$ cat config.mk
export PLATFORM = asap7
export DESIGN_NAME = mdu
export DESIGN_NICKNAME = d
export VERILOG_FILES = /design/src/rtl/mdu_pkg.sv /design/src/rtl/mdu_step.sv /design/src/rtl/mdu.sv
export SDC_FILE = /design/constraint.sdc
export NUM_CORES = 1
export LEC_CHECK = 0
export ABC_AREA = 1
export BUFFER_PORTS_ARGS = -buffer_cell BUFx2_ASAP7_75t_R
export CAP_MARGIN = 10
export CORE_ASPECT_RATIO = 1.1
export CORE_MARGIN = 1.2
export CORE_UTILIZATION = 30
export CORNER = BC
export CTS_CLUSTER_DIAMETER = 5
export DETAILED_ROUTE_END_ITERATION = 8
export GPL_TIMING_DRIVEN = 0
export PLACE_DENSITY = 0.46
export SETUP_SLACK_MARGIN = 50.0
export SLEW_MARGIN = 40
export SYNTH_ARGS = -nofsm -noshare
export SYNTH_HDL_FRONTEND = slang
export SYNTH_SLANG_ARGS = --single-unit
export TNS_END_PERCENT = 10
$ cat constraint.sdc
# times in ps, capacitances in fF
create_clock -name clk -period 380 [get_ports clk]
set_clock_uncertainty 5 [all_clocks]
set_input_delay 57 -clock clk [delete_from_list [all_inputs] [get_ports clk]]
set_output_delay 57 -clock clk [all_outputs]
set_load 1 [all_outputs]
$ cat src/rtl/mdu_pkg.sv
// rtl/mdu_pkg.sv - shared encodings and sizing helpers for the multiply/divide unit
//
// Purpose: op codes, FSM state encodings, and the iteration-counter width
// function used by mdu and mdu_step.
// Ports: none (package).
package mdu_pkg;

  typedef enum logic [1:0] {
    MDU_MULT  = 2'b00,
    MDU_MULTU = 2'b01,
    MDU_DIV   = 2'b10,
    MDU_DIVU  = 2'b11
  } mdu_op_e;

  typedef enum logic [1:0] {
    S_IDLE = 2'b00,
    S_CALC = 2'b01,
    S_FIX  = 2'b10
  } mdu_state_e;

  // Iteration counter must hold 0..WIDTH-1 with headroom.
  function automatic int cnt_width(input int width);
    return $clog2(width) + 1;
  endfunction

endpackage

$ cat src/rtl/mdu_step.sv
// rtl/mdu_step.sv - one combinational shift-add / restoring-divide iteration
//
// Purpose: advances the shared accumulator by one multiplier bit (mult) or
// one quotient bit (div).
// Ports:
//   acc      in  2*WIDTH+1  current accumulator
//   opnd     in  WIDTH      multiplicand (mult) or divisor (div), as magnitude
//   div_mode in  1          1 = divide iteration, 0 = multiply iteration
//   acc_nxt  out 2*WIDTH+1  accumulator after this iteration
//
// Mult layout: acc[2W-1:W] partial product high half, acc[W-1:0] holds the
//   remaining multiplier bits and collects the low product bits.
// Div layout:  acc[2W:W] partial remainder (W+1 bits), acc[W-1:0] holds the
//   remaining dividend bits and collects quotient bits.
module mdu_step #(
  parameter int WIDTH = 32
) (
  input  logic [2*WIDTH:0] acc,
  input  logic [WIDTH-1:0] opnd,
  input  logic             div_mode,
  output logic [2*WIDTH:0] acc_nxt
);

  logic [WIDTH:0]   sum;
  logic [WIDTH+1:0] shifted;
  logic [WIDTH+1:0] trial;

  always_comb begin
    sum     = {1'b0, acc[2*WIDTH-1:WIDTH]} + {1'b0, opnd};
    shifted = {acc[2*WIDTH:WIDTH], acc[WIDTH-1]};
    trial   = shifted - {2'b00, opnd};
    acc_nxt = acc;
    if (div_mode) begin
      // Restore (keep the shifted remainder) when the trial subtract borrows.
      if (!trial[WIDTH+1]) begin
        acc_nxt = {trial[WIDTH:0], acc[WIDTH-2:0], 1'b1};
      end else begin
        acc_nxt = {shifted[WIDTH:0], acc[WIDTH-2:0], 1'b0};
      end
    end else if (acc[0]) begin
      // The carry out of the add becomes the new top bit after the shift.
      acc_nxt = {1'b0, sum, acc[WIDTH-1:1]};
    end else begin
      acc_nxt = {2'b00, acc[2*WIDTH-1:1]};
    end
  end

endmodule

$ cat src/rtl/mdu.sv
// rtl/mdu.sv - iterative multiply/divide unit with architectural HI/LO
//
// Purpose: signed/unsigned 32x32->64 multiply and 32/32 divide, one bit per
// cycle, results written to HI/LO; mthi/mtlo writes while idle.
// Ports:
//   clk, rst_n        clock, synchronous active-low reset
//   start, op, a, b   launch request, operation, operands (sampled in IDLE)
//   cancel            abort an in-flight operation
//   hi_we, lo_we      mthi/mtlo enables, wdata their data
//   busy              operation in flight
//   done              one-cycle pulse when HI/LO take a result
//   hi, lo            HI/LO registers
module mdu
  import mdu_pkg::*;
#(
  parameter int WIDTH = 32
) (
  input  logic             clk,
  input  logic             rst_n,
  input  logic             start,
  input  logic [1:0]       op,
  input  logic [WIDTH-1:0] a,
  input  logic [WIDTH-1:0] b,
  input  logic             cancel,
  input  logic             hi_we,
  input  logic             lo_we,
  input  logic [WIDTH-1:0] wdata,
  output logic             busy,
  output logic             done,
  output logic [WIDTH-1:0] hi,
  output logic [WIDTH-1:0] lo
);

  localparam int CW = cnt_width(WIDTH);
  localparam int AW = 2 * WIDTH + 1;

  mdu_state_e       state, state_nxt;
  logic [CW-1:0]    cnt;
  logic [AW-1:0]    acc, acc_step;
  logic [WIDTH-1:0] opnd;
  logic             is_div, neg_q, neg_r, dz;

  logic             op_div, op_signed, sa, sb, b_zero, last_iter;
  logic [WIDTH-1:0] mag_a, mag_b;
  logic [WIDTH-1:0] quo, rem;
  logic [2*WIDTH-1:0] prod;

  assign op_div    = op[1];
  assign op_signed = ~op[0];
  assign sa        = op_signed & a[WIDTH-1];
  assign sb        = op_signed & b[WIDTH-1];
  // 0x80000000 negates to itself, which is the correct unsigned magnitude.
  assign mag_a     = sa ? (~a + 1'b1) : a;
  assign mag_b     = sb ? (~b + 1'b1) : b;
  assign b_zero    = (b == '0);
  assign last_iter = (cnt == CW'(WIDTH - 1));

  assign quo  = neg_q ? (~acc[WIDTH-1:0] + 1'b1) : acc[WIDTH-1:0];
  assign rem  = neg_r ? (~acc[2*WIDTH-1:WIDTH] + 1'b1) : acc[2*WIDTH-1:WIDTH];
  assign prod = neg_q ? (~acc[2*WIDTH-1:0] + 1'b1) : acc[2*WIDTH-1:0];

  mdu_step #(.WIDTH(WIDTH)) u_step (
    .acc      (acc),
    .opnd     (opnd),
    .div_mode (is_div),
    .acc_nxt  (acc_step)
  );

  always_ff @(posedge clk) begin
    if (!rst_n) begin
      state <= S_IDLE;
    end else begin
      state <= state_nxt;
    end
  end

  always_comb begin
    state_nxt = state;
    case (state)
      S_IDLE: begin
        if (start) begin
          state_nxt = (op_div && b_zero) ? S_FIX : S_CALC;
        end
      end
      S_CALC: begin
        if (cancel) begin
          state_nxt = S_IDLE;
        end else if (last_iter) begin
          state_nxt = S_FIX;
        end
      end
      S_FIX:   state_nxt = S_IDLE;
      default: state_nxt = S_IDLE;
    endcase
  end

  always_ff @(posedge clk) begin
    if (!rst_n) begin
      cnt    <= '0;
      acc    <= '0;
      opnd   <= '0;
      is_div <= 1'b0;
      neg_q  <= 1'b0;
      neg_r  <= 1'b0;
      dz     <= 1'b0;
      busy   <= 1'b0;
      done   <= 1'b0;
      hi     <= '0;
      lo     <= '0;
    end else begin
      done <= 1'b0;
      busy <= (state_nxt != S_IDLE);
      case (state)
        S_IDLE: begin
          if (hi_we) hi <= wdata;
          if (lo_we) lo <= wdata;
          if (start) begin
            cnt    <= '0;
            is_div <= op_div;
            neg_q  <= sa ^ sb;
            neg_r  <= sa;
            dz     <= op_div & b_zero;
            opnd   <= op_div ? mag_b : mag_a;
            // Divide by zero keeps the raw dividend so HI can return it.
            if (op_div && b_zero) begin
              acc <= {{(WIDTH + 1){1'b0}}, a};
            end else begin
              acc <= {{(WIDTH + 1){1'b0}}, op_div ? mag_a : mag_b};
            end
          end
        end
        S_CALC: begin
          if (!cancel) begin
            acc <= acc_step;
            cnt <= cnt + 1'b1;
          end
        end
        S_FIX: begin
          if (!cancel) begin
            done <= 1'b1;
            if (dz) begin
              hi <= acc[WIDTH-1:0];
              lo <= '1;
            end else if (is_div) begin
              hi <= rem;
              lo <= quo;
            end else begin
              hi <= prod[2*WIDTH-1:WIDTH];
              lo <= prod[WIDTH-1:0];
            end
          end
        end
        default: ;
      endcase
    end
  end

endmodule

; ---- After elaboration in Yosys (flattened, before gate mapping)
; Index checks and enable logic that the tools add are counted.
[classes]
n_eq_ne = 8
bitwise = 10
muxes = 33
reduce_logical = 11
add_sub_neg = 8
[op_table]
columns = cell, n
row1 = $mux 32, 15
row2 = $mux 65, 4
row3 = $pmux 65 s2, 1
row4 = $add 32x1->32 const B, 4
row5 = $mux 64, 2
row6 = $not 32->32, 4
row7 = $pmux 32 s2, 2
row8 = $add 64x1->64 const B, 1
row9 = $not 64->64, 1
row10 = $sub 34x32->34, 1
row11 = $add 32x32->33, 1
row12 = $logic_not 32->1, 1
row13 = $mux 6, 2
row14 = $pmux 6 s2, 1
row15 = $ne 2x2->1 const B, 5
row16 = $reduce_and 3->1, 3
row17 = $mux 2, 4
row18 = $add 6x1->6 const B, 1
row19 = $eq 6x5->1 const B, 1
row20 = $reduce_bool 2->1, 3
row21 = $pmux 2 s2, 1
row22 = $reduce_and 2->1, 2
row23 = $and 1x1->1, 3
row24 = $eq 2x1->1 const B, 1
row25 = other kinds (6), 6
[word_totals]
wordCells = 82
regBits = 175
input_bits = 104
out_inout_bits = 66

; ---- Logic depth before layout (Yosys ltp)
; Gate-level depths: netlist of the first run.
[logic_depth]
depth_word = 7
mapped_depth = 16

; ---- By module
; From an unflattened synthesis of the first run, not the netlist that was laid out.
[unflattened]
hier_cells = 3189
area_unflattened_um2 = 340.574
[modules_own_cells]
columns = mod, cells_per_inst, area_each_um2, seq_area_each_um2, n_inst
row1 = mdu, 2008, 222.476, 51.030, 1
row2 = mdu_step, 1181, 118.098, 0.000, 1

; ---- Worst setup path after synthesis of the first run
; OpenSTA, ideal clock, no wires.
[synth_path]
kind = register to register
from = reg acc[31]
to = reg acc[61]
arrival_time_ps = 290.2
period_less_slack_ps = 309.1
required_time_ps = 361.1
setup_ps = 13.9
path_stages_with_launch = 16
setup_slack_ps = 70.9
path_cell_list = DFFHQNx1 INVx1 NOR2x1 FAx1 NAND3x1 NAND2x1 AOI21x1 OAI21x1 AOI21x1 NAND2x1 XOR2x2 BUFx3 NOR2x1 NOR2x1 OAI21x1 AOI21x1
[synth_between]
elab_chain_cells = 5
[synth_lines]
columns = element, line
row1 = start: declaration, mdu.sv:39  ; logic [AW-1:0] acc, acc_step;
row2 = start signal: assignment, mdu.sv:126  ; acc <= {{(WIDTH + 1){1'b0}}, a};
row3 = start signal: assignment, mdu.sv:128  ; acc <= {{(WIDTH + 1){1'b0}}, op_div ? mag_a : mag_b};
row4 = start signal: assignment, mdu.sv:134  ; acc <= acc_step;
row5 = $sub 34x32->34, mdu_step.sv:31  ; trial = shifted - {2'b00, opnd};
row6 = $mux 65, mdu_step.sv:35  ; if (!trial[WIDTH+1]) begin
row7 = $mux 65, mdu_step.sv:33  ; if (div_mode) begin
row8 = $mux 65, mdu.sv:133  ; if (!cancel) begin
row9 = $pmux 65 s2, mdu.sv:113  ; case (state)
; Every way passes these cells. The select of a mux whose other input is x is not followed.
; A chain may end at the register's enable or synchronous reset.

; ---- Worst setup path in the final report of the first run
[layout_path]
from = reg acc[32]
to = reg acc[49]
[layout_between]
elab_chain_cells = 5
[layout_lines]
columns = element, line
row1 = $sub 34x32->34 / $add 32x32->33 (equally long branches), "mdu_step.sv:31, mdu_step.sv:29"
row2 = $mux 65 / $mux 64 (equally long branches), "mdu_step.sv:35, mdu_step.sv:40"
row3 = $mux 65 (*), mdu_step.sv:33
row4 = $mux 65 (*), mdu.sv:133
row5 = $pmux 65 s2 (*), mdu.sv:113
; Mark *: on every way between the ends. The rest lies on a longest branch, timed or not. The select of a mux whose other input is x is not followed.

==> results of run 1 <==
-- timing repair --
| action | in CTS | in global routing |
|---|---|---|
| resized for setup | 8 | 32 |
| pin swaps | 3 | 10 |
| gates cloned | 0 | 4 |
| setup buffers | 5 | 11 |
| setup endpoints to repair | 33 | 30 |
| hold endpoints to repair | 2 | 0 |
| hold buffers | 2 | 0 |
-- layout by cell type, fill, tap and decap left out, drive strengths merged, types with 6 or more instances in the layout --
master / instances
AND2: 163
AND3: 62
AND4: 18
AO21: 340
AO22: 22
AOI21: 260
AOI22: 6
AOI221: 33
BUF: 398
CKINVDC: 9
DFFHQN: 175
INV: 405
MAJ: 17
NAND2: 256
NAND3: 33
NOR2: 244
NOR3: 7
OA21: 199
OA211: 10
OA22: 7
OAI21: 240
OR2: 22
OR4: 13
XNOR2: 52
XOR2: 150
-- layer usage --
layer  vias up  share of wire (%)
M7           -                  0
M6           0                  0
M5           0                1.4
M4         108                5.8
M3        1229                 50
M2       15262                 43
M1       10089                  -
-- flip-flops by register name, indices dropped and copies added (netlist names) --
name	flops
acc	65
busy	1
cnt	6
done	1
dz	1
hi	32
is_div	1
lo	32
neg_q	1
neg_r	1
opnd	32
state	2
-- kinds of logic (layout without fill, tap and decap cells) --
| family | count (synthesis) | count (layout) |
|---|---|---|
| flops | 175 | 175 |
| compound gates | 1123 | 1123 |
| simple gates | 826 | 827 |
| fa+ha+maj | 19 | 19 |
| xor+xnor | 202 | 202 |
| buf+inv | 590 | 812 |
-- power by group --
group	switching, mW	total, mW	internal [mW]
registers	0.0524	0.813	0.761
clock network	0.394	0.859	0.465
logic	0.810	1.41	0.604
total	1.26	3.09	1.83
-- worst max-delay path, cell delays in order, from the launching register on --
cell and delay (ps):
DFFHQNx1 44, BUFx2 29, NOR2x1 21, FAx1 20, INVx1 14, NAND3x1 17
OAI21x1 18, AOI21x1 19, OAI21x1 21, NAND3x1 23, AND3x1 23, OAI21x1 9
AOI21x1 13, OAI21x1 12, AOI21x1 12
-- layout make-up --
type / instances / share of cell area (%)
multi-input cells: 2171 / 66.77
flip-flops and latches: 175 / 14.60
inverters: 400 / 5.099
plain buffers: 190 / 4.254
repair buffers: 190 / 4.042
well taps: 313 / 2.606
clock buffers: 18 / 1.582
clock inverters: 14 / 1.049
-- path summary, 6_finish.rpt --
kind,cells past startpoint,from,slack [ps],to
setup / recovery,14,acc[32]$_SDFFE_PN0P_,60,acc[49]$_SDFFE_PN0P_
hold / removal,4,cancel,9,done$_SDFF_PN0_
setup reg to reg,14,acc[32]$_SDFFE_PN0P_,60,acc[49]$_SDFFE_PN0P_
hold reg to reg,1,lo[29]$_SDFFE_PN0P_,38,lo[29]$_SDFFE_PN0P_
-- through the flow --
step	power (mW)	setup slack, ps	instance area [um^2]	hold WS, ps	utilization, %
floorplan	1.955	70.91	316.9	35.67	-
global placement	2.217	5.669	338.3	37.68	32.40
detailed placement	2.216	5.345	338.3	37.77	32.40
CTS	3.072	50.87	348.2	3.474	33.35
global route	3.172	49.48	350.3	7.077	33.54
finish	3.086	59.91	350.3	8.600	33.54
==> results.rst, run 1 <==
.. list-table::
   :header-rows: 1

   * - Metric
     - Value
   * - Synth top area cells
     - DFFHQNx1, AOI21x1, AO21x1, OAI21x1, XOR2x2
   * - DRT Wirelength
     - 11,510 um
   * - Type of element capturing the critical path
     - flip-flop
   * - Crit path time final
     - 320.1 ps
   * - Area used by multi-input combinational logic
     - 233.9 um^2
   * - Least-Margin Pin Slew
     - 74.43 ps
   * - Initial cell density of the core
     - 30.34%
   * - Cell Area, Synth
     - 316.9 um^2
   * - Iter 0 DRT Violations
     - 529
   * - Wire length of the first global-routing pass
     - 15,770 um
   * - Number of nets at the end of the flow
     - 3,251
   * - Worst VDD drop
     - 3.379 mV
   * - Vias in the first global route
     - 22,888
   * - Vias post-DR
     - 26,688
   * - Detail Placement HPWL
     - 9794 um
   * - Most used flip-flop cell after synthesis
     - DFFHQNx1
   * - Max Freq
     - 3124 MHz
   * - Most numerous cell in the Yosys netlist
     - INVx1
   * - Diodes inserted
     - 0
   * - Mean number of vias per cell
     - 7.689
   * - Count of fill cells added during filler insertion
     - 5,498
   * - Worst slew slack as a fraction of its limit
     - 76.74%
   * - Yosys synthesis warning count
     - 1
   * - DRC violations left
     - 0
   * - Setup repair after global routing missed its margin
     - yes
   * - CTS tree
     - done
   * - M3 layer wire length in the routed design
     - 5754 um
   * - Static power due to leakage
     - 236.1 nW
   * - Area share of and/or/nand/nor cells after synthesis
     - 24.14%
   * - M2 layer wirelength in the final routing
     - 4934 um
   * - Type of the worst min-delay path
     - input pin to flip-flop
   * - GRT Max-Usage Layer
     - M2
   * - Count of buffers inserted at the top-level ports
     - 169
   * - CTS buffer count
     - 17
   * - Setup crit start kind
     - flip-flop
   * - Maximum buffer depth of the clock tree
     - 2
   * - Global routing M4 resource utilization
     - 1.806%
   * - Root buffer cell
     - BUFx8
   * - Share of the clock period used by the worst path
     - 84.23%
   * - Maximum number of pins on one net before global-route repair
     - 20
   * - Clk Latency, worst-skew pair
     - 68 ps
   * - Crit path max fanout
     - 8
   * - Compound-cell area share of the yosys netlist
     - 38.49%
   * - Floorplan Core Area
     - 1044 um^2
   * - Cell taking the most area after synthesis
     - DFFHQNx1
   * - Global Route Usage Sum
     - 10.97%
   * - Wire per inst
     - 3.317 um
   * - Clock slew at the register clock pins of the worst setup and hold paths
     - 14 ps
   * - Power per unit of standard cell area
     - 8811 nW/um^2
   * - Total setup violations reported at the end of the flow
     - 0
   * - Syn avg cell area
     - 0.1080 um^2
   * - Hold Vio Cnt, Final
     - 0
   * - Status
     - complete, no violations
   * - Crit Path Class
     - flip-flop to flip-flop
   * - Count of non-filler cells in the finished layout
     - 3,471
   * - Placed Cells
     - 3,417
   * - Number of rows in the core area
     - 125
   * - Synthesized net count
     - 3,041
   * - Fraction of synthesized cell area in xor and xnor cells
     - 10.22%
   * - DIE AREA
     - 1218 um^2
   * - Global Route M2 Usage
     - 26.52%
   * - Post-detailed-route count of antenna-violating nets
     - 0
   * - Global-route congestion overflow total
     - 0
   * - Sequential fraction of the synthesis area
     - 16.11%
   * - Share of synthesized registers carrying an async set or reset
     - 0%
   * - Number of iterations in the first detailed-routing pass
     - 4
   * - CTS H-tree lvls
     - 4
   * - Number of placed I/O pins
     - 170
   * - M3 Usage GRT
     - 23.08%
   * - Largest family of logic cells by synthesized area
     - compound AO/OA/AOI/OAI gates
   * - Number of standard cells after synthesis
     - 2,935
   * - Number of max-slew violations in the final report
     - 0
   * - Most numerous cell types in the synthesized netlist
     - INVx1, AO21x1, AOI21x1
   * - Die Wd
     - 33.39 um
   * - Share of cells above drive strength 1
     - 34.04%
   * - Area growth, synth to finish
     - 10.55%
   * - Data required time of the worst path
     - 423 ps
   * - Area used by sequential logic in the layout
     - 51.15 um^2
   * - Fin Setup TNS
     - 0 ps
   * - Arrival time of the worst setup path
     - 363 ps
   * - Routability Congestion
     - 0.6211
   * - TritonCTS Sinks
     - 175
   * - Fraction of the mapped netlist area in adder cells
     - 0.8329%
   * - Fraction of synthesized cell area taken by the top area cell type
     - 16.11%
   * - WL M4
     - 665 um
   * - Number of storage elements in the synthesis netlist
     - 175
   * - Max-cap viol count
     - 0
   * - Synth cell types
     - 36
   * - Vertical die dimension
     - 36.49 um
Power figures use the tool's default switching activity.
==> run 2: changes to the inputs <==
Settings changed: ABC_AREA 1 to 0, PLACE_DENSITY 0.46 to 0.47.
Clock period 380 ps to 260 ps, I/O delays scaled along.
==> run 2 against run 1 <==
Net effect:
- the run now ends with negative setup slack unresolved
- total power up 47%
- cell count down 7.7%
- combinational power up 45%
- worst setup slack worse by 140 ps
- area after synthesis down 4.9%
- register-to-register slack worse by 140 ps
- sequential share of layout area up 0.084 points
- core utilization up 1.6 points
- fmax down 6.9%
- via count up 7.9%
==> results.rst, run 2 <==
.. list-table::
   :header-rows: 1

   * - Metric
     - Value
   * - Path length in cells of the critical path
     - 13 (-1)
   * - DRC violations left
     - 0 (unchanged)
   * - Max-cap viol count
     - 0 (unchanged)
   * - Share of cells above drive strength 1
     - 52.64% (+19 points)
   * - Synth cell types
     - 52 (+44%)
   * - CTS tree
     - done
   * - Type of the worst min-delay path
     - input pin to flip-flop
   * - Most numerous cell in the Yosys netlist
     - AO21x1
   * - CTS buffer count
     - 17 (unchanged)
   * - Share of synthesized registers carrying an async set or reset
     - 0% (unchanged)
   * - Cell family with the largest share of critical-path delay
     - compound AO/OA/AOI/OAI gates
   * - Worst setup slack after layout
     - -83.91 ps (-143.8 ps)
   * - Highest-count cells in the layout ignoring fill and taps
     - BUFx2, AO21x1, XNOR2x2
   * - M2 layer wirelength in the final routing
     - 4971 um (+0.75%)
   * - Area used by multi-input combinational logic
     - 227.1 um^2 (-2.9%)
   * - Crit path time final
     - 343.9 ps (+23.83 ps)
   * - Hold Vio Cnt, Final
     - 0 (unchanged)
   * - Cell taking the most area after synthesis
     - DFFHQNx1
   * - Cell Area, Synth
     - 301.2 um^2 (-4.9%)
   * - Worst Reg2Reg Path Length in Cells
     - 13 (-1)
   * - Largest register FFs
     - 65 (unchanged)
   * - Area used by sequential logic in the layout
     - 51.22 um^2 (+0.14%)
   * - Max Freq
     - 2908 MHz (-6.9%)
   * - Arrival time of the worst setup path
     - 396 ps (+32 ps)
   * - CTS H-tree lvls
     - 4 (unchanged)
   * - Final core occ
     - 35.14% (+1.6 points)
   * - Count of fill cells added during filler insertion
     - 4,908 (-11%)
   * - Sequential fraction of design power
     - 25.8% (-0.6 points)
   * - Power per unit of standard cell area
     - 12,990 nW/um^2 (+47%)
   * - Cell-internal power
     - 2.794 mW (+53%)
   * - Number of nets at the end of the flow
     - 2,990 (-8.0%)
   * - Data required time of the worst path
     - 312 ps (-111 ps)
   * - Wire length of the first global-routing pass
     - 17,140 um (+8.7%)
   * - Combinational power share
     - 45.2% (-0.6 points)
   * - Maximum number of pins on one net before global-route repair
     - 23 (+15%)
   * - Fin Setup TNS
     - -3621 ps (-3621 ps)
   * - Syn avg cell area
     - 0.1153 um^2 (+6.8%)
   * - Number of rows in the core area
     - 122 (-2.4%)
   * - Dominant cell type by count on the critical path
     - OA211x2
   * - Most frequent standard cell in the layout excluding fill and tap cells
     - BUFx2
   * - Number of iterations in the first detailed-routing pass
     - 6 (+2)
   * - DRT Wirelength
     - 12,740 um (+11%)
   * - Mean number of vias per cell
     - 8.988 (+17%)
   * - Crit path max fanout
     - 10 (+2)
   * - Floorplan Core Area
     - 992.5 um^2 (-5.0%)
   * - TritonCTS Sinks
     - 175 (unchanged)
   * - Detail Placement HPWL
     - 10,180 um (+3.9%)
   * - Violated checks
     - negative setup slack
   * - Synthesized net count
     - 2,719 (-11%)
   * - Worst VDD drop
     - 8.113 mV (+140%)
   * - Global-route congestion overflow total
     - 0 (unchanged)
   * - Sequential fraction of the synthesis area
     - 16.94% (+0.83 points)
   * - Initial cell density of the core
     - 30.35% (about the same)
   * - Yosys synthesis warning count
     - 1 (unchanged)
   * - WL M4
     - 1259 um (+89%)
   * - Status
     - complete, but fails checks
   * - Root buffer cell
     - BUFx8
   * - Synth top area cells
     - DFFHQNx1, XNOR2x2, AO21x1, OA211x2, OA21x2
   * - Vertical die dimension
     - 35.63 um (-2.3%)
   * - Least-Margin Pin Slew
     - 72.31 ps (-2.117 ps)
   * - Die Wd
     - 32.61 um (-2.3%)
   * - Wire per inst
     - 3.976 um (+20%)
   * - Area growth, synth to finish
     - 15.78%
   * - Register with the most flip-flops
     - acc
   * - Placed Cells
     - 3,086 (-9.7%)
   * - Global Route Usage Sum
     - 12.60% (+1.6 points)
   * - Crit Path Class
     - flip-flop to flip-flop
   * - Crit-path max cell delay
     - 43 ps (about the same)
   * - Diodes inserted
     - 0 (unchanged)
   * - Clk Latency, worst-skew pair
     - 67 ps (about the same)
   * - Switching Fraction
     - 38.30% (-2.4 points)
   * - Setup crit start kind
     - flip-flop
   * - Static power due to leakage
     - 259.5 nW (+9.9%)
   * - M3 layer wire length in the routed design
     - 6107 um (+6.1%)
   * - Share of the clock period used by the worst path
     - 132.3% (+48 points)
   * - Number of cells on the worst hold path
     - 4 (unchanged)
   * - Setup repair after global routing missed its margin
     - yes
   * - Clock share of power
     - 29.1% (+1.3 points)
   * - Net switching component of the power
     - 1.735 mW (+38%)
   * - Total setup violations reported at the end of the flow
     - 82 (+82)
   * - Clock slew at the register clock pins of the worst setup and hold paths
     - 16 ps (+2 ps)
   * - Routability Congestion
     - 0.6513 (+4.9%)
   * - Type of element capturing the critical path
     - flip-flop
   * - Count of non-filler cells in the finished layout
     - 3,203 (-7.7%)
   * - Number of storage elements in the synthesis netlist
     - 175 (unchanged)
   * - Vias post-DR
     - 28,787 (+7.9%)
   * - Count of buffers inserted at the top-level ports
     - 167 (-1.2%)
   * - Worst slack at placement
     - -114.9 ps (-120.2 ps)
   * - Maximum buffer depth of the clock tree
     - 2 (unchanged)
   * - Number of placed I/O pins
     - 170 (unchanged)
   * - Worst slew slack as a fraction of its limit
     - 77.40% (+0.66 points)
   * - Iter 0 DRT Violations
     - 678 (+28%)
   * - Most numerous cell types in the synthesized netlist
     - AO21x1, BUFx2, XNOR2x2
   * - Worst path cell trace
     - BUFx4f > INVx3 > OA211x2 > AO21x1 > OA21x2 > NAND2x1 > AND4x1 > BUFx6f > NOR2x2 > BUFx6f > OA211x2 > AO221x1 > OA211x2
   * - Worst path bufs/invs
     - 4 (+2)
   * - Highest-delay cell along the critical path
     - DFFHQNx1
   * - Fraction of synthesized cell area taken by the top area cell type
     - 16.94% (+0.83 points)
   * - Post-detailed-route count of antenna-violating nets
     - 0 (unchanged)
   * - Most used flip-flop cell after synthesis
     - DFFHQNx1
   * - DIE AREA
     - 1162 um^2 (-4.6%)
   * - Vias in the first global route
     - 23,866 (+4.3%)
   * - Number of standard cells after synthesis
     - 2,613 (-11%)
   * - Number of max-slew violations in the final report
     - 0 (unchanged)
run 2: cell types whose count changed after synthesis, moves of 129 or more:
cell,delta
AOI21x1,-222
INVx1,-208
OAI21x1,-193
OA211x2,+163
NOR2x1,-162
XNOR2x2,+129
run 2: per-layer routing:
layer | global-route usage [%] | up-vias | share of wire [%]
M2 | 29.17 | 16493 | 39
M4 | 3.299 | 236 | 9.9
M7 | 0 | - | 0
M6 | 0 | 0 | 0.055
M1 | - | 9829 | -
M5 | 2.698 | 8 | 3.1
M3 | 25.80 | 2221 | 48
run 2: layout make-up:
| cell class | instances | area share, % |
|---|---|---|
| Tap cell | 306 | 2.558 |
| Inverter | 182 | 2.420 |
| Buffer | 235 | 6.216 |
| Sequential cell | 175 | 14.69 |
| Clock buffer | 17 | 1.522 |
| Clock inverter | 15 | 1.392 |
| Timing Repair Buffer | 252 | 6.099 |
| Multi-Input combinational cell | 2021 | 65.11 |
run 2: worst register-to-register path, stage by stage, from the launching register on:
cell and delay [ps]:
DFFHQNx1 43, BUFx4f 24, INVx3 19, OA211x2 42, AO21x1 19, OA21x2 21, NAND2x1 11, AND4x1 25
BUFx6f 15, NOR2x2 14, BUFx6f 19, OA211x2 29, AO221x1 22, OA211x2 25
run 2: logic make-up (layout without fill, tap and decap cells):
kind of cell             after synthesis  after routing  synth area share (%)
AO/OA/AOI/OAI                        903            903                 33.98
XOR/XNOR                             248            248                 13.25
adder cells (fa/ha/maj)               32             32                 1.442
buffers and inverters                417            701                 8.702
flip-flops                           175            175                 16.94
AND/OR/NAND/NOR                      838            838                 25.69
run 2: path summary, 6_finish.rpt:
kind / startpoint / endpoint / slack, ps
worst min register to register: lo[18]$_SDFFE_PN0P_ / lo[18]$_SDFFE_PN0P_ / 38
worst max-delay path: acc[45]$_SDFFE_PN0P_ / acc[0]$_SDFFE_PN0P_ / -84
worst min-delay path: wdata[4] / lo[4]$_SDFFE_PN0P_ / 4
worst max register to register: acc[45]$_SDFFE_PN0P_ / acc[0]$_SDFFE_PN0P_ / -84
run 2: timing repair:
action / CTS / global route
gates resized for setup: 196 / 76
cloned: 2 / 1
endpoints found under the hold margin: 24 / 0
setup buffers: 45 / 11
pin swaps: 166 / 120
hold buffers: 26 / 0
setup endpoints to repair: 174 / 168
run 2: stage by stage:
step | hold WS, ps | cell area, um^2 | power (mW)
finish | 3.702 | 348.8 | 4.529
detailed placement | 37.51 | 323.1 | 3.078
CTS | 0.02179 | 344.9 | 4.463
floorplan | 35.67 | 302.0 | 2.690
global route | 0.9136 | 348.8 | 4.615
global placement | 37.74 | 323.1 | 3.074
run 2: power groups by stage:
| stage | clock network, mW | logic, mW | registers, mW |
|---|---|---|---|
| after floorplan | 0 | 1.51 | 1.18 |
| after global placement | 0 | 1.88 | 1.20 |
| after detailed placement | 0 | 1.88 | 1.20 |
| after CTS | 1.32 | 1.98 | 1.17 |
| after global routing | 1.35 | 2.09 | 1.17 |
| final | 1.32 | 2.05 | 1.17 |
==> run 3: changes to the inputs <==
Settings changed: BUFFER_PORTS_ARGS -buffer_cell BUFx2_ASAP7_75t_R to -buffer_cell BUFx4_ASAP7_75t_R.
==> run 3 against run 2 <==
Net effect:
- the flow still finishes with violations (negative setup slack)
- sequential power about the same
- fmax down 0.50%
- sequential share of layout area hardly changed
- register-to-register slack worse by 2 ps
- flip-flop and latch count unchanged
- critical endpoint is now acc[59]$_SDFFE_PN0P_
==> results.rst, run 3 (synthesis results as in run 2) <==
.. list-table::
   :header-rows: 1

   * - Metric
     - Value
   * - Status
     - complete, but fails checks
   * - Violated checks
     - negative setup slack
   * - Power per unit of standard cell area
     - 12,940 nW/um^2 (-0.36%)
   * - Number of rows in the core area
     - 122 (unchanged)
   * - DRC violations left
     - 0 (unchanged)
   * - Count of buffers inserted at the top-level ports
     - 167 (unchanged)
   * - Share of cells above drive strength 1
     - 52.09% (-0.55 points)
   * - Critical path destination
     - acc[59]$_SDFFE_PN0P_
   * - Floorplan Core Area
     - 992.5 um^2 (unchanged)
   * - R2r startpoint
     - acc[50]$_SDFFE_PN0P_
   * - Placed Cells
     - 3,086 (unchanged)
   * - Setup repair after global routing missed its margin
     - yes
   * - Die Wd
     - 32.61 um (unchanged)
   * - Vias in the first global route
     - 23,617 (-1.0%)
   * - Least-Margin Pin Slew
     - 72.85 ps (+0.5379 ps)
   * - Hold Vio Cnt, Final
     - 0 (unchanged)
   * - Register with the most flip-flops
     - acc
   * - Maximum number of pins on one net before global-route repair
     - 18 (-22%)
   * - Crit Path Class
     - flip-flop to flip-flop
   * - Clock slew at the register clock pins of the worst setup and hold paths
     - 13 ps (-3 ps)
   * - Area growth, synth to finish
     - 15.87% (about the same)
   * - Routability Congestion
     - 0.6544 (+0.48%)
   * - DIE AREA
     - 1162 um^2 (unchanged)
   * - Fin Setup TNS
     - -3905 ps (-283.8 ps)
   * - Global Route Usage Sum
     - 12.50% (-0.099 points)
   * - Capturing point of the worst reg2reg path
     - acc[59]$_SDFFE_PN0P_
   * - Maximum buffer depth of the clock tree
     - 2 (unchanged)
   * - Max Freq
     - 2893 MHz (-0.50%)
   * - Number of iterations in the first detailed-routing pass
     - 4 (-2)
   * - Max-cap viol count
     - 0 (unchanged)
   * - Crit path time final
     - 345.7 ps (+1.736 ps)
   * - Number of max-slew violations in the final report
     - 0 (unchanged)
   * - Number of placed I/O pins
     - 170 (unchanged)
   * - Detail Placement HPWL
     - 10,170 um (-0.11%)
   * - Worst slew slack as a fraction of its limit
     - 77.24% (-0.17 points)
   * - Arrival time of the worst setup path
     - 399 ps (+3 ps)
   * - CTS buffer count
     - 17 (unchanged)
   * - Final Instance Area
     - 349.0 um^2 (about the same)
   * - Number of nets at the end of the flow
     - 2,969 (-0.70%)
   * - Type of element capturing the critical path
     - flip-flop
   * - Data required time of the worst path
     - 313 ps (about the same)
   * - DRT Wirelength
     - 12,590 um (-1.2%)
   * - Number of cells on the worst hold path
     - 4 (unchanged)
   * - Mean number of vias per cell
     - 8.861 (-1.4%)
   * - Vertical die dimension
     - 35.63 um (unchanged)
   * - Wire length of the first global-routing pass
     - 17,010 um (-0.78%)
   * - Final core occ
     - 35.17% (about the same)
   * - Largest register FFs
     - 65 (unchanged)
   * - Diodes inserted
     - 0 (unchanged)
   * - Worst Reg2Reg Path Length in Cells
     - 12 (-1)
   * - Initial cell density of the core
     - 30.35% (unchanged)
   * - Total setup violations reported at the end of the flow
     - 73 (-11%)
   * - Share of the clock period used by the worst path
     - 132.9% (+0.67 points)
   * - Reg2Reg Setup Slack
     - -86 ps (-2 ps)
   * - Static power due to leakage
     - 260.7 nW (+0.46%)
   * - CTS H-tree lvls
     - 4 (unchanged)
   * - CTS tree
     - done
   * - Wire per inst
     - 3.955 um (-0.53%)
   * - TritonCTS Sinks
     - 175 (unchanged)
   * - Worst setup slack after layout
     - -85.65 ps (-1.736 ps)
   * - Type of the worst min-delay path
     - input pin to flip-flop
   * - Worst slack at placement
     - -115.3 ps (-0.4530 ps)
   * - Highest-count cells in the layout ignoring fill and taps
     - AO21x1, XNOR2x2, OA21x2
   * - Iter 0 DRT Violations
     - 634 (-6.5%)
   * - Count of non-filler cells in the finished layout
     - 3,182 (-0.66%)
   * - Timing startpoint of the critical path
     - acc[50]$_SDFFE_PN0P_
   * - Crit path max fanout
     - 6 (-4)
   * - Most frequent standard cell in the layout excluding fill and tap cells
     - AO21x1
   * - Placement Cell Area
     - 327.9 um^2 (+1.5%)
   * - Global-route congestion overflow total
     - 0 (unchanged)
   * - Worst VDD drop
     - 8.397 mV (+3.5%)
   * - Post-detailed-route count of antenna-violating nets
     - 0 (unchanged)
   * - Clk Latency, worst-skew pair
     - 72 ps (+5 ps)
   * - Setup crit start kind
     - flip-flop
   * - Vias post-DR
     - 28,196 (-2.1%)
   * - Root buffer cell
     - BUFx8
-- run 3: cell types whose count changed in the layout (fill, tap and decap cells not counted), sizes merged --
cell	delta
BUF	-17
CKINVDC	-6
INV	+2
-- run 3: per-stage QoR --
| step | hold WS (ps) | total power [mW] |
|---|---|---|
| 2_1_floorplan | 35.67 | 2.690 |
| 3_3_place_gp | 37.66 | 3.114 |
| 3_5_place_dp | 36.84 | 3.117 |
| 4_1_cts | 0.2951 | 4.430 |
| 5_1_grt | 0.9217 | 4.605 |
| 6_report | 1.536 | 4.516 |
-- run 3: cell type report --
type / count / area [um^2]
flip-flops and latches: 175 / 51.23
multi-input cells: 2021 / 226.8
plain buffers: 235 / 21.52
clock inverters: 11 / 2.493
clock buffers: 21 / 6.328
repair buffers: 231 / 23.36
well taps: 306 / 8.923
inverters: 182 / 8.413
fillers: 4959 / 643.5
-- run 3: how the worst min path moves through the flow --
stage,start,endpoint
3_3_place_gp,lo[14]$_SDFFE_PN0P_,lo[14]$_SDFFE_PN0P_
4_1_cts,a[18],acc[18]$_SDFFE_PN0P_
5_1_grt,wdata[4],lo[4]$_SDFFE_PN0P_
6_report,wdata[4],lo[4]$_SDFFE_PN0P_
3_5_place_dp,lo[28]$_SDFFE_PN0P_,lo[28]$_SDFFE_PN0P_
2_1_floorplan,lo[4]$_SDFFE_PN0P_,lo[4]$_SDFFE_PN0P_
-- run 3: power breakdown --
part	total (mW)	switching, mW	internal [mW]	leakage, nW
Combinational	2.05	1.02	1.03	224
Sequential	1.17	0.0559	1.11	29.0
Clock	1.30	0.546	0.752	7.43
Total	4.52	1.63	2.89	261
-- run 3: worst max-delay path, stage by stage, from the launching register on --
cell and delay [ps]:
DFFHQNx1 39, BUFx6f 15, XNOR2x2 27, AND2x4 16, AO32x2 30, AND3x4 21
OR5x1 37, OA31x2 27, NOR2x2 23, BUFx6f 21, AND5x1 31, AO21x1 13
OA31x2 21
-- run 3: metal layers --
metal,global-route usage [%],up-vias,wire (um)
M1,-,9789,-
M2,29.06,16111,4909
M3,25.27,2052,6053
M4,3.545,242,1277
M5,2.701,2,342
M6,0,0,1
M7,0,-,0
-- run 3: timing repair --
item                       in CTS  in global routing
setup endpoints to repair     174                166
hold endpoints to repair        6                  5
setup buffers                  18                 32
resized for setup             144                 91
hold buffers                    8                  5
gates cloned                    1                  0
pin swaps                     140                153
